This design was run with a modified .lib file in place of the original IHP SG13G2 PDK's. Gate delays, capacitances and power were changed (see the excerpt below), so these are not the results of the original IHP SG13G2. The PDK's .lef, .gds and wire RC files are unchanged.

[src/rtl/pipe_stall_ctrl.sv]
// pipe_stall_ctrl: pipeline stage enables/flushes, data-memory wait FSM, bus timeout and interrupt drain.
// Optional stall counter enabled by defining PIPE_STALL_CNT_EN.
module pipe_stall_ctrl #(
    parameter int WAIT_MAX     = 16,
    parameter int DRAIN_CYCLES = 3,
    parameter int WID_CNT      = 16
) (
    input  logic               Clock,
    input  logic               Reset,
    input  logic               IMemReady,
    input  logic               DMemReq,
    input  logic               DMemReady,
    input  logic               LoadUseHazard,
    input  logic               BranchTaken,
    input  logic               IrqReq,
    input  logic               IrqEnable,
    output logic               PcEn,
    output logic               IfRfEn,
    output logic               RfAluEn,
    output logic               AluMemEn,
    output logic               MemWbEn,
    output logic               IfRfFlush,
    output logic               RfAluFlush,
    output logic               IrqAck,
    output logic               BusErr,
    output logic [1:0]         State,
    output logic [WID_CNT-1:0] StallCount
);
    typedef enum logic [1:0] {RUN, DMEM_WAIT, IRQ_DRAIN, IRQ_ENTER} state_t;
    state_t state, stateNext;
    logic [7:0] waitCnt;
    logic [2:0] drainCnt;
    logic [4:0] en;
    logic ifFl, rfFl, ack, err;
    logic memStall;
    assign memStall = DMemReq && !DMemReady;
    assign {PcEn, IfRfEn, RfAluEn, AluMemEn, MemWbEn} = en;
    assign IfRfFlush  = ifFl;
    assign RfAluFlush = rfFl;
    assign IrqAck     = ack;
    assign BusErr     = err;
    assign State      = state;
    always_comb begin
        en = '0;
        ifFl = 1'b0;
        rfFl = 1'b0;
        ack = 1'b0;
        err = 1'b0;
        stateNext = state;
        case (state)
            RUN: begin
                if (memStall) stateNext = DMEM_WAIT;
                else if (IrqReq && IrqEnable) begin
                    en = 5'b01111;
                    ifFl = 1'b1;
                    stateNext = IRQ_DRAIN;
                end else if (LoadUseHazard) begin
                    en = 5'b00111;
                    rfFl = 1'b1;
                end else if (!IMemReady) begin
                    en = 5'b01111;
                    ifFl = 1'b1;
                end else begin
                    en = 5'b11111;
                    ifFl = BranchTaken;
                end
            end
            DMEM_WAIT: begin
                // a late DMemReady in the timeout cycle still completes cleanly
                if (DMemReady || waitCnt == 8'(WAIT_MAX)) begin
                    en = 5'b11111;
                    err = !DMemReady;
                    stateNext = RUN;
                end
            end
            IRQ_DRAIN: begin
                if (!memStall) begin
                    en = 5'b01111;
                    ifFl = 1'b1;
                    if (drainCnt == 3'd0) stateNext = IRQ_ENTER;
                end
            end
            IRQ_ENTER: begin
                en = 5'b11111;
                ifFl = 1'b1;
                ack = 1'b1;
                stateNext = RUN;
            end
        endcase
        if (Reset) begin
            en = '0;
            ifFl = 1'b0;
            rfFl = 1'b0;
            ack = 1'b0;
            err = 1'b0;
        end
    end
    always_ff @(posedge Clock or posedge Reset) begin
        if (Reset) begin
            state <= RUN;
            waitCnt <= '0;
            drainCnt <= '0;
        end else begin
            state <= stateNext;
            if (state == RUN && memStall) waitCnt <= 8'd1;
            else if (state == DMEM_WAIT && stateNext == DMEM_WAIT) waitCnt <= waitCnt + 8'd1;
            if (state == RUN && stateNext == IRQ_DRAIN) drainCnt <= 3'(DRAIN_CYCLES - 1);
            else if (state == IRQ_DRAIN && !memStall && drainCnt != 3'd0) drainCnt <= drainCnt - 3'd1;
        end
    end
`ifdef PIPE_STALL_CNT_EN
    logic [WID_CNT-1:0] stallCnt;
    always_ff @(posedge Clock or posedge Reset) begin
        if (Reset) stallCnt <= '0;
        else if (!PcEn && !(&stallCnt)) stallCnt <= stallCnt + 1'b1;
    end
    assign StallCount = stallCnt;
`else
    assign StallCount = '0;
`endif
endmodule

[config.mk]
export PLATFORM = ihp-sg13g2
export DESIGN_NAME = pipe_stall_ctrl
export DESIGN_NICKNAME = d
export VERILOG_FILES = /design/src/rtl/pipe_stall_ctrl.sv
export SDC_FILE = /design/constraint.sdc
export NUM_CORES = 1
export LEC_CHECK = 0
export ABC_AREA = 1
export BUFFER_PORTS_ARGS = -buffer_cell sg13g2_buf_2
export CORE_AREA = 18 18 81 84
export DETAILED_ROUTE_END_ITERATION = 6
export DIE_AREA = 0 0 99 102
export HOLD_SLACK_MARGIN = 0.12
export LIB_FILES = /design/modified/sg13g2_stdcell_typ_1p20V_25C.lib
export MAX_ROUTING_LAYER = Metal4
export PLACE_DENSITY_LB_ADDON = 0.05
export SLEW_MARGIN = 15
export SYNTH_ARGS = -nofsm -noshare
export SYNTH_HDL_FRONTEND = slang
export SYNTH_SLANG_ARGS = --single-unit
[constraint.sdc]
create_clock -name Clock -period 1.3 [get_ports Clock]
set_input_delay 0.26 -clock Clock [delete_from_list [all_inputs] [get_ports Clock]]
set_output_delay 0.26 -clock Clock [all_outputs]
set_load 0.005 [all_outputs]
[ihp-sg13g2_excerpts/config.mk]
# Excerpt of ihp-sg13g2/config.mk
# The design's config.mk overrides what is set with ?=.
export DONT_USE_CELLS += \
sg13g2_lgcp_1 \
sg13g2_sighold \
sg13g2_slgcp_1 \
sg13g2_dfrbp_2
export IO_PLACER_V ?= Metal2
export IO_PLACER_H ?= Metal3
export MIN_ROUTING_LAYER    ?= Metal2
export MAX_ROUTING_LAYER    ?= Metal5
[ihp-sg13g2_excerpts/tech.lef]
# Excerpt of ihp-sg13g2/lef/sg13g2_tech.lef
LAYER Metal2
  TYPE ROUTING ;
  DIRECTION VERTICAL ;
  PITCH 0.48 ;
  WIDTH 0.20 ;
END Metal2
LAYER Metal3
  TYPE ROUTING ;
  DIRECTION HORIZONTAL ;
  PITCH 0.42 ;
  WIDTH 0.20 ;
END Metal3
LAYER Metal4
  TYPE ROUTING ;
  DIRECTION VERTICAL ;
  PITCH 0.48 ;
  WIDTH 0.20 ;
END Metal4
LAYER Metal5
  TYPE ROUTING ;
  DIRECTION HORIZONTAL ;
  PITCH 0.42 ;
  WIDTH 0.20 ;
END Metal5
# Excerpt of ihp-sg13g2/lef/sg13g2_stdcell.lef
SITE CoreSite
  CLASS CORE ;
  SIZE 0.48 BY 3.78 ;
END CoreSite
[ihp-sg13g2_excerpts/setRC.tcl]
# Excerpt of ihp-sg13g2/setRC.tcl
# Resistance in kohm and capacitance in pF, per um of wire. Final timing uses extracted values instead.
set_layer_rc -layer Metal2 -resistance 2.53519E-03 -capacitance 1.69121E-04
set_layer_rc -layer Metal3 -resistance 1.54329E-03 -capacitance 1.82832E-04
set_layer_rc -layer Metal4 -resistance 6.31424E-04 -capacitance 1.66454E-04
set_layer_rc -layer Metal5 -resistance 6.84051E-04 -capacitance 8.57431E-05
set_wire_rc -signal -resistance 2.07259E-03 -capacitance 1.73072E-04
set_wire_rc -clock -resistance 2.48603E-03 -capacitance 1.44812E-04
[ihp-sg13g2_excerpts/modified/cells.lib]
/* modified .lib: these are not the original PDK's values */
/* An excerpt, not the whole library; the values are the modified ones that the flow read. It holds,
   for a selection of cell families, the type with the most instances after synthesis. Some cells of
   the worst setup path after layout are included. Delay tables are given for some arcs of that
   path, cut to the rows and columns near its slews and loads. The other tables are samples, cut to
   their first index points. Everything else is left out. */
/* /design/modified/sg13g2_stdcell_typ_1p20V_25C.lib (modified) */
library (sg13g2_stdcell_typ_1p20V_25C) {
  delay_model : table_lookup;
  capacitive_load_unit (1,pf);
  leakage_power_unit : "1pW";
  time_unit : "1ns";
  voltage_unit : "1V";
  input_threshold_pct_fall : 50;
  input_threshold_pct_rise : 50;
  nom_voltage : 1.2;
  output_threshold_pct_fall : 50;
  output_threshold_pct_rise : 50;
  slew_lower_threshold_pct_fall : 20;
  slew_lower_threshold_pct_rise : 20;
  slew_upper_threshold_pct_fall : 80;
  slew_upper_threshold_pct_rise : 80;
  power_lut_template (POWER_7x7ds1) {
    variable_1 : input_transition_time;
    variable_2 : total_output_net_capacitance;
  }
  lu_table_template (TIMING_DELAY_7x7ds1) {
    variable_1 : input_net_transition;
    variable_2 : total_output_net_capacitance;
  }
  power_lut_template (passive_POWER_7x1ds1) {
    variable_1 : input_transition_time;
  }
  cell (sg13g2_a21oi_1) {
    area : 9.072;
    cell_leakage_power : 117.911;
    pin (Y) {
      direction : "output";
      function : "!((A1*A2)+B1)";
      max_capacitance : 0.3;
      timing () {
        related_pin : "A1";
        timing_sense : negative_unate;
        timing_type : combinational;
        cell_rise (TIMING_DELAY_7x7ds1) {
          index_1 ("0.0186, 0.0966, 0.174");
          index_2 ("0.001, 0.0234");
          values ( \
            "0.0713035, 0.271629", \
            "0.110425, 0.320966", \
            "0.13184, 0.362447" \
          );
        }
      }
    }
    pin (A1) {
      direction : "input";
      capacitance : 0.00322489;
    }
    pin (A2) {
      direction : "input";
      capacitance : 0.00326295;
    }
    pin (B1) {
      direction : "input";
      capacitance : 0.00307977;
    }
  }
  cell (sg13g2_and2_1) {
    area : 9.072;
    cell_leakage_power : 145.867;
    pin (X) {
      direction : "output";
      function : "(A*B)";
      max_capacitance : 0.3;
      timing () {
        related_pin : "A";
        timing_sense : positive_unate;
        timing_type : combinational;
        cell_rise (TIMING_DELAY_7x7ds1) {
          index_1 ("0.0186, 0.0966");
          index_2 ("0.001, 0.0234");
          values ( \
            "0.0921535, 0.187764", \
            "0.136897, 0.233861" \
          );
        }
      }
    }
    pin (A) {
      direction : "input";
      capacitance : 0.00231373;
    }
    pin (B) {
      direction : "input";
      capacitance : 0.00230787;
    }
  }
  cell (sg13g2_buf_1) {
    area : 7.2576;
    cell_leakage_power : 81.6346;
    pin (X) {
      direction : "output";
      function : "A";
      max_capacitance : 0.3;
      timing () {
        related_pin : "A";
        timing_sense : positive_unate;
        timing_type : combinational;
        cell_fall (TIMING_DELAY_7x7ds1) {
          index_1 ("0.0186, 0.0966");
          index_2 ("0.001, 0.0234, 0.039");
          values ( \
            "0.0505904, 0.103575, 0.137063", \
            "0.082062, 0.136451, 0.170002" \
          );
        }
      }
    }
    pin (A) {
      direction : "input";
      capacitance : 0.00219549;
    }
  }
  cell (sg13g2_dfrbpq_1) {
    area : 48.9888;
    cell_leakage_power : 372.677;
    pin (Q) {
      direction : "output";
      function : "IQ";
      max_capacitance : 0.3;
    }
    pin (CLK) {
      direction : "input";
      capacitance : 0.00329592;
      internal_power () {
        rise_power (passive_POWER_7x1ds1) {
          index_1 ("0.0186, 0.0966, 0.174");
          values ( \
            "0.0160179, 0.0154577, 0.015496" \
          );
        }
      }
    }
    pin (D) {
      direction : "input";
      capacitance : 0.00168935;
    }
    pin (RESET_B) {
      direction : "input";
      capacitance : 0.00605313;
    }
    ff (IQ,IQN) {
      clear : "RESET_B'";
      clocked_on : "CLK";
      next_state : "D";
    }
  }
  cell (sg13g2_dfrbpq_2) {
    area : 50.8032;
    pin (Q) {
      direction : "output";
      function : "IQ";
      max_capacitance : 0.6;
      timing () {
        related_pin : "CLK";
        timing_sense : non_unate;
        timing_type : rising_edge;
        cell_fall (TIMING_DELAY_7x7ds1) {
          index_1 ("0.0186, 0.0966, 0.174");
          index_2 ("0.001, 0.0468");
          values ( \
            "0.158456, 0.217711", \
            "0.194154, 0.25334", \
            "0.218204, 0.277385" \
          );
        }
      }
    }
    pin (CLK) {
      direction : "input";
      capacitance : 0.00330708;
    }
    pin (D) {
      direction : "input";
      capacitance : 0.0016937;
    }
    pin (RESET_B) {
      direction : "input";
      capacitance : 0.00610556;
    }
    ff (IQ,IQN) {
      clear : "RESET_B'";
      clocked_on : "CLK";
      next_state : "D";
    }
  }
  cell (sg13g2_inv_1) {
    area : 5.4432;
    cell_leakage_power : 38.432;
    pin (Y) {
      direction : "output";
      function : "!(A)";
      max_capacitance : 0.3;
      internal_power () {
        related_pin : "A";
        rise_power (POWER_7x7ds1) {
          index_1 ("0.0186, 0.0966");
          index_2 ("0.001, 0.0234");
          values ( \
            "0.00147282, 0.00189395", \
            "0.00147238, 0.00165952" \
          );
        }
      }
    }
    pin (A) {
      direction : "input";
      capacitance : 0.00252336;
    }
  }
  cell (sg13g2_inv_2) {
    area : 7.2576;
    pin (Y) {
      direction : "output";
      function : "!(A)";
      max_capacitance : 0.6;
      timing () {
        related_pin : "A";
        timing_sense : negative_unate;
        timing_type : combinational;
        cell_fall (TIMING_DELAY_7x7ds1) {
          index_1 ("0.0186, 0.0966");
          index_2 ("0.001, 0.0468");
          values ( \
            "0.0174758, 0.0723836", \
            "0.0345603, 0.118421" \
          );
        }
      }
    }
    pin (A) {
      direction : "input";
      capacitance : 0.00499389;
    }
  }
  cell (sg13g2_nand2_1) {
    area : 7.2576;
    cell_leakage_power : 58.4968;
    pin (Y) {
      direction : "output";
      function : "!(A*B)";
      max_capacitance : 0.3;
    }
    pin (A) {
      direction : "input";
      capacitance : 0.00314566;
    }
    pin (B) {
      direction : "input";
      capacitance : 0.00324615;
    }
  }
  cell (sg13g2_nand2_2) {
    area : 10.8864;
    pin (Y) {
      direction : "output";
      function : "!(A*B)";
      max_capacitance : 0.6;
      timing () {
        related_pin : "B";
        timing_sense : negative_unate;
        timing_type : combinational;
        cell_fall (TIMING_DELAY_7x7ds1) {
          index_1 ("0.0186, 0.0966, 0.174");
          index_2 ("0.001, 0.0468, 0.078");
          values ( \
            "0.0583593, 0.231742, 0.347438", \
            "0.0997986, 0.296066, 0.413008", \
            "0.123064, 0.350963, 0.473203" \
          );
        }
      }
    }
    pin (A) {
      direction : "input";
      capacitance : 0.00609487;
    }
    pin (B) {
      direction : "input";
      capacitance : 0.00622731;
    }
  }
  cell (sg13g2_nor2_1) {
    area : 7.2576;
    cell_leakage_power : 53.071;
    pin (Y) {
      direction : "output";
      function : "!(A+B)";
      max_capacitance : 0.3;
      internal_power () {
        related_pin : "B";
        rise_power (POWER_7x7ds1) {
          index_1 ("0.0186, 0.0966");
          index_2 ("0.001, 0.0234, 0.039");
          values ( \
            "0.00206115, 0.00244667, 0.00244898", \
            "0.00198418, 0.00221294, 0.00224572" \
          );
        }
      }
    }
    pin (A) {
      direction : "input";
      capacitance : 0.00285824;
    }
    pin (B) {
      direction : "input";
      capacitance : 0.00274392;
    }
  }
  cell (sg13g2_nor2_2) {
    area : 10.8864;
    pin (Y) {
      direction : "output";
      function : "!(A+B)";
      max_capacitance : 0.3;
      timing () {
        related_pin : "A";
        timing_sense : negative_unate;
        timing_type : combinational;
        cell_rise (TIMING_DELAY_7x7ds1) {
          index_1 ("0.0186, 0.0966");
          index_2 ("0.001, 0.0234");
          values ( \
            "0.0390007, 0.105141", \
            "0.0621008, 0.135529" \
          );
        }
      }
      timing () {
        related_pin : "B";
        timing_sense : negative_unate;
        timing_type : combinational;
        cell_fall (TIMING_DELAY_7x7ds1) {
          index_1 ("0.0186, 0.0966, 0.174");
          index_2 ("0.001, 0.0234");
          values ( \
            "0.0195595, 0.0471343", \
            "0.038247, 0.0861793", \
            "0.048096, 0.111735" \
          );
        }
      }
    }
    pin (A) {
      direction : "input";
      capacitance : 0.00545512;
    }
    pin (B) {
      direction : "input";
      capacitance : 0.00526806;
    }
  }
  cell (sg13g2_tielo) {
    area : 7.2576;
    cell_leakage_power : 43.9645;
    pin (L_LO) {
      direction : "output";
      function : "0";
    }
  }
  cell (sg13g2_xnor2_1) {
    area : 14.5152;
    cell_leakage_power : 177.238;
    pin (Y) {
      direction : "output";
      function : "!(A^B)";
      max_capacitance : 0.3;
      timing () {
        related_pin : "A";
        timing_sense : non_unate;
        timing_type : combinational;
        cell_rise (TIMING_DELAY_7x7ds1) {
          index_1 ("0.0186, 0.0966, 0.174");
          index_2 ("0.001, 0.0234, 0.039");
          values ( \
            "0.0565719, 0.193872, 0.287401", \
            "0.0852153, 0.227326, 0.321234", \
            "0.103009, 0.256222, 0.350941" \
          );
        }
      }
    }
    pin (A) {
      direction : "input";
      capacitance : 0.0059591;
    }
    pin (B) {
      direction : "input";
      capacitance : 0.00539361;
    }
  }
}
# results with the modified .lib
After elaboration in Yosys (flattened, before gate mapping)
Index checks and enable logic that the tools add are counted.
{ "op_classes": {"n_addsub": 2, "n_reduce_logical": 15, "muxes": 35, "eq_ne": 6} }
{ "ops": {"columns": ["cell", "n"], "rows": [
  ["two-way mux 5 bit", 6],
  ["case mux 5 bit (4 select lines)", 1],
  ["two-way mux 1 bit", 16],
  ["two-way mux 8 bit", 2],
  ["two-way mux 2 bit", 5],
  ["adder 8 x 1 -> 8 bit, second input constant", 1],
  ["equality test 8 x 5 -> 1 bit, second input constant", 1],
  ["case mux 2 bit (4 select lines)", 1],
  ["logical AND 1 bit", 7],
  ["equality test 2 bit, second input constant", 3],
  ["two-way mux 3 bit", 2],
  ["equality test 2 x 1 -> 1 bit, second input constant", 2],
  ["two-way mux 4 bit", 1],
  ["nonzero test 2 bit", 2],
  ["zero test 3 bit", 1],
  ["case mux 1 bit (3 select lines)", 1],
  ["nonzero test 3 bit", 1],
  ["subtractor 3 x 1 -> 3 bit, second input constant", 1],
  ["zero test 1 bit", 2],
  ["zero test 2 bit", 1],
  ["logical OR 1 bit", 1]
]} }
{ "word_totals": {"elab_cells": 61, "out_inout_bits": 27, "input_bits": 9, "register_bits": 13} }

Longest topological paths before layout
{ "depth": {"word_depth": 8, "ltp_mapped": 12, "depth_no_buf": 12} }

Worst setup path before layout
Ideal clock, no wire load.
{ "synth_timing": {"path_type": "reg-to-output", "from": "register waitCnt[4]", "to": "output port MemWbEn", "path_stages_with_launch": 12, "required_time_ns": 1.040, "path_slack_ns": 0.206, "path_buffers": 1, "arrival_ns": 0.834, "cell_sequence": "dfrbpq_1 -> inv_4 -> nor2_2 -> nand2_2 -> nor2_2 -> nor2_1 -> nor2_1 -> inv_1 -> a21oi_2 -> nor2_1 -> inv_1 -> buf_1"} }
{ "synth_via": {"elab_chain_cells": 5} }
{ "synth_lines": {"columns": ["element", "line", "rtl"], "rows": [
  ["start: declaration", "31", "logic [7:0] waitCnt;"],
  ["start signal: assignment", "106", "else if (state == DMEM_WAIT && stateNext == DMEM_WAIT) waitCnt <= waitCnt + 8'd1;"],
  ["equality test 8 x 5 -> 1 bit", "70", "if (DMemReady || waitCnt == 8'(WAIT_MAX)) begin"],
  ["logical OR 1 bit", "70", null],
  ["two-way mux 5 bit", "70", null],
  ["case mux 5 bit (4 select lines)", "50", "case (state)"],
  ["two-way mux 5 bit", "90", "if (Reset) begin"],
  ["end: declaration", "21", "output logic MemWbEn,"]
]} }
Every way passes these cells.

Worst setup path in the final report
{ "layout_timing": {"from": "register waitCnt[6]", "to": "output port BusErr"} }
{ "layout_via": {"elab_chain_cells": 5} }
{ "layout_lines": {"columns": ["element", "line", "rtl"], "rows": [
  ["equality test 8 x 5 -> 1 bit", "70", null],
  ["logical OR 1 bit", "70", null],
  ["two-way mux 1 bit", "70", null],
  ["two-way mux 1 bit", "50", null],
  ["two-way mux 1 bit", "90", null],
  ["end: declaration", "25", "output logic BusErr,"]
]} }
Every way passes these cells.

Cells and area after synthesis, for the excerpt's cell types
{ "synth_cell_usage": {"columns": ["cell_type", "n", "area_um2"], "rows": [
  ["inv_1", 29, 157.9],
  ["nor2_1", 26, 188.7],
  ["buf_1", 18, 130.6],
  ["dfrbpq_1", 13, 636.9],
  ["nor2_2", 7, 76.2],
  ["a21oi_1", 7, 63.5],
  ["inv_2", 7, 50.8],
  ["xnor2_1", 2, 29.0],
  ["nand2_1", 2, 14.5],
  ["nand2_2", 1, 10.9],
  ["and2_1", 1, 9.1],
  ["tielo", 1, 7.3],
  ["other types (9)", 35, 379.2],
  ["all cells", 149, 1754.5]
]} }

Worst setup path after layout, arc by arc
Loads are pin plus wire capacitance. Wire resistance can move a delay away from a plain table lookup.
{ "layout_launch": {"path_type": "reg-to-output", "launch_clk_at_ns": 0.1680} }
{ "layout_arcs": {"columns": ["cell_type", "pins", "edge_in_out", "wire_delay_in_ns", "in_slew_ns", "fanout", "output_load_pF", "cell_delay_ns"], "rows": [
  ["dfrbpq_2", "CLK to Q", "rise to fall", 0.0000, 0.0763, 3, 0.0142, 0.2019],
  ["nor2_2", "A to Y", "fall to rise", 0.0001, 0.0331, 1, 0.0127, 0.0785],
  ["nand2_2", "B to Y", "rise to fall", 0.0003, 0.0688, 1, 0.0060, 0.1057],
  ["nor2_2", "A to Y", "fall to rise", 0.0000, 0.0604, 2, 0.0124, 0.0869],
  ["nor2_2", "B to Y", "rise to fall", 0.0001, 0.0685, 1, 0.0061, 0.0408],
  ["nor2_2", "A to Y", "fall to rise", 0.0001, 0.0286, 2, 0.0085, 0.0644],
  ["inv_2", "A to Y", "rise to fall", 0.0000, 0.0552, 2, 0.0109, 0.0402],
  ["buf_1", "A to X", "fall to fall", 0.0000, 0.0282, 1, 0.0029, 0.0589],
  ["buf_1", "A to X", "fall to fall", 0.0000, 0.0188, 1, 0.0035, 0.0565],
  ["nor3_1", "C to Y", "fall to rise", 0.0000, 0.0201, 1, 0.0043, 0.0838],
  ["buf_2", "A to X", "rise to rise", 0.0000, 0.0926, 1, 0.0078, 0.0981]
]} }
{ "layout_capture": {"arrival_ns": 1.0846, "required_time_ns": 1.0400, "path_slack_ns": -0.0446} }

# results with the modified .lib
==> metrics.md <==
| Metric | Value |
|---|---|
| Fillers | `~260` |
| Max Root-Sink Buffers | `2` |
| Worst setup SP type | `register` |
| Max-fanout violation count | `0` |
| Minimum clock period | `1.345 ns` |
| Least-Margin Pin Slew | `between 0.2 and 0.25 ns` |
| Skew final | `roughly 0.0043 ns` |
| Initial Util | `roughly 44%` |
| Crit path kind | `reg2out` |
| Worst slew margin | `between 90 and 100%` |
| Core ar. | `roughly 4000 µm²` |
| Place WS | `a little over 0.1 ns` |
| GR Overflow Total | `0` |
| Worst EP required | `about 1.0 ns` |
| HP Class | `reg2reg` |
| Crit path max fanout | `3` |
| CP arrival | `1.08 ns` |
| Count of cell types in the netlist | `21` |
| PnR worst setup slack | `-0.04463 ns` |
| Area growth, synth to finish | `18.72%` |
| Root Buffer | `buf_2` |
| Vias in the first global route | `a little under 900` |
| Post-DRT Antenna Nets | `0` |
| R2R Path Start | `waitCnt[1]` |
| All-Layer GR Usage | `6.307%` |
| F_max | `about 740 MHz` |
| Routed length per placed instance | `between 15 and 20 µm` |
| Drt first-iter violations | `43` |
| Worst Setup End Kind | `primary output` |
| Vias/cell | `4.786` |
| CTS tree | `done` |
| Max-slew violation count | `0` |
| Via count | `just under 900` |
| # rows | `17` |
| Clk sinks | `13` |
| Leak pwr | `92.25 nW` |
| Tcrit/Tclk final | `103.4%` |
| Die H | `between 100 and 150 µm` |
| Final number of setup-violating endpoints | `5` |
| Worst min-delay path startpoint | `drainCnt[2]` |
| First-pass GRT wire length | `between 5000 and 6000 µm` |
| P per Cell Area | `844.7 nW/µm²` |
| Status | `complete, but fails checks` |
| Syn Area/Cell | `between 10 and 15 µm²` |
| Final-report hold violation count | `0` |
| Unrepaired setup endpoints after global routing | `yes` |
| DRT Wirelength | `about 3200 µm` |
| Nets | `~190` |
| Gp weighted congestion | `0.6504` |
| HPWL after DPL | `between 2000 and 3000 µm` |
| Die Wd | `slightly below 100 µm` |
| Synth Instances | `149` |
| Placed cell count | `170` |
| # IOs | `36` |
| Max Cap Viol | `0` |
| Initial antenna violation count | `0` |
| Warnings, synthesis | `1` |
| Synth Register Bits | `13` |
| N_taps | `0` |
| Worst-Skew Late Latency | `0.17 ns` |
| N_diodes | `0` |
| Clock transition at path regs | `~0.080 ns` |
| # port buffers | `19` |
| Max VDD drop | `between 6 and 7 mV` |
| Die area | `around 10,000 µm²` |
| Register area share after synthesis | `36.30%` |
| Largest net degree at the start of global routing | `8` |
| Share of layout cells above drive strength 1 | `around a third` |
| Critical path origin | `waitCnt[6]` |
| Htree depth | `1` |
| Non-Filler Instances | `about 180` |
| Final instance area | `between 2000 and 2500 µm²` |
| DP Area | `just under 2000 µm²` |
| TritonCTS buffer count | `3` |
| First-pass detailed-route iteration total | `4` |
| DRC | `0` |
| Violated checks | `negative setup slack` |
| Synth Cell Area | `1755 µm²` |
## timing repair
action	CTS	global route
gates resized for setup	12	4
pin swaps	3	5
hold buffers	0	0
setup endpoints to repair	4	8
setup buffers	8	2
## cells in the final DEF (no fill, tap or decap), drive strengths merged, types with 3 or more instances in the layout
master | synthesis | layout
a21oi | 8 | 8
tielo | 1 | 16
nor2 | 33 | 33
inv | 39 | 39
buf | 18 | 36
nor3 | 18 | 18
nor4 | 4 | 4
dfrbpq | 13 | 13
nand2 | 3 | 3
nor2b | 8 | 8
## sequential cells by signal (all words and copies together) (netlist names)
signal and flops:
waitCnt 8, drainCnt 3, State 2
## synth_stat cells, drive strengths merged
cell    count  area [µm²]
buf        18       130.6
tielo       1       7.258
xnor2       2       29.03
nand2       3       25.40
nor2       33       264.9
a21oi       8       78.02
nor2b       8       76.20
nand2b      1       9.072
nor3       18       192.3
and2        1       9.072
inv        39       241.3
dfrbpq     13       636.9
nor4        4       54.43
## area by class of cell
cell class              count  area (µm²)  share of cell area (%)
multi-input cells          78       760.2                   36.50
flip-flops and latches     13       655.0                   31.45
repair buffers             32       266.7                   12.80
inverters                  39       243.1                   11.67
tie cells                  16       116.1                   5.575
clock buffers               4       41.73                   2.003
## where the power goes
group / switching, mW / internal [mW]
logic: 0.300 / 0.232
registers: 0.0609 / 0.998
clock network: 0.0913 / 0.0763
## critical path, stage by stage, from the launching register on
cell	delay, ns
dfrbpq_2	0.20
nor2_2	0.08
nand2_2	0.11
nor2_2	0.09
nor2_2	0.04
nor2_2	0.06
inv_2	0.04
buf_1	0.06
buf_1	0.06
nor3_1	0.08
buf_2	0.10
## final timing paths
path / end / slack (ns) / depth (start not counted)
max: BusErr / -0.04 / 10
min: drainCnt[2] / 0.27 / 2
max reg2reg: waitCnt[7] / 0.24 / 11
min reg2reg: drainCnt[2] / 0.27 / 2
max in group asynchronous: waitCnt[2] / 0.61 / 3
min in group asynchronous: State[0] / 0.50 / 2
## cells by family (layout without fill, tap and decap cells)
family | after synthesis | in the layout | synth area share (%)
simple gates | 68 | 68 | 35.99
buf+inv | 57 | 75 | 21.20
flops | 13 | 13 | 36.30
compound gates | 8 | 8 | 4.447
xor+xnor | 2 | 2 | 1.655
other cells | 1 | 16 | 0.4137
## stage by stage
| step | TNS (ns) | hold slack (ns) | utilization (%) | total power [mW] |
|---|---|---|---|---|
| after floorplan | 0 | 0.2426 | - | 1.393 |
| after global placement | 0 | 0.2583 | 48.42 | 1.545 |
| after detailed placement | 0 | 0.2549 | 48.42 | 1.553 |
| after CTS | -0.08680 | 0.2783 | 51.63 | 1.757 |
| after global routing | -0.7337 | 0.2912 | 51.95 | 1.867 |
| final | -0.1486 | 0.2744 | 51.95 | 1.759 |
## layer usage
metal	GRT usage [%]	vias to the layer above	wire (µm)
Metal5	-	-	0
Metal3	6.652	8	1214
Metal1	-	492	-
Metal2	12.18	371	1988
Metal4	0	0	25
No activity file was read; power rests on OpenSTA's default activity.
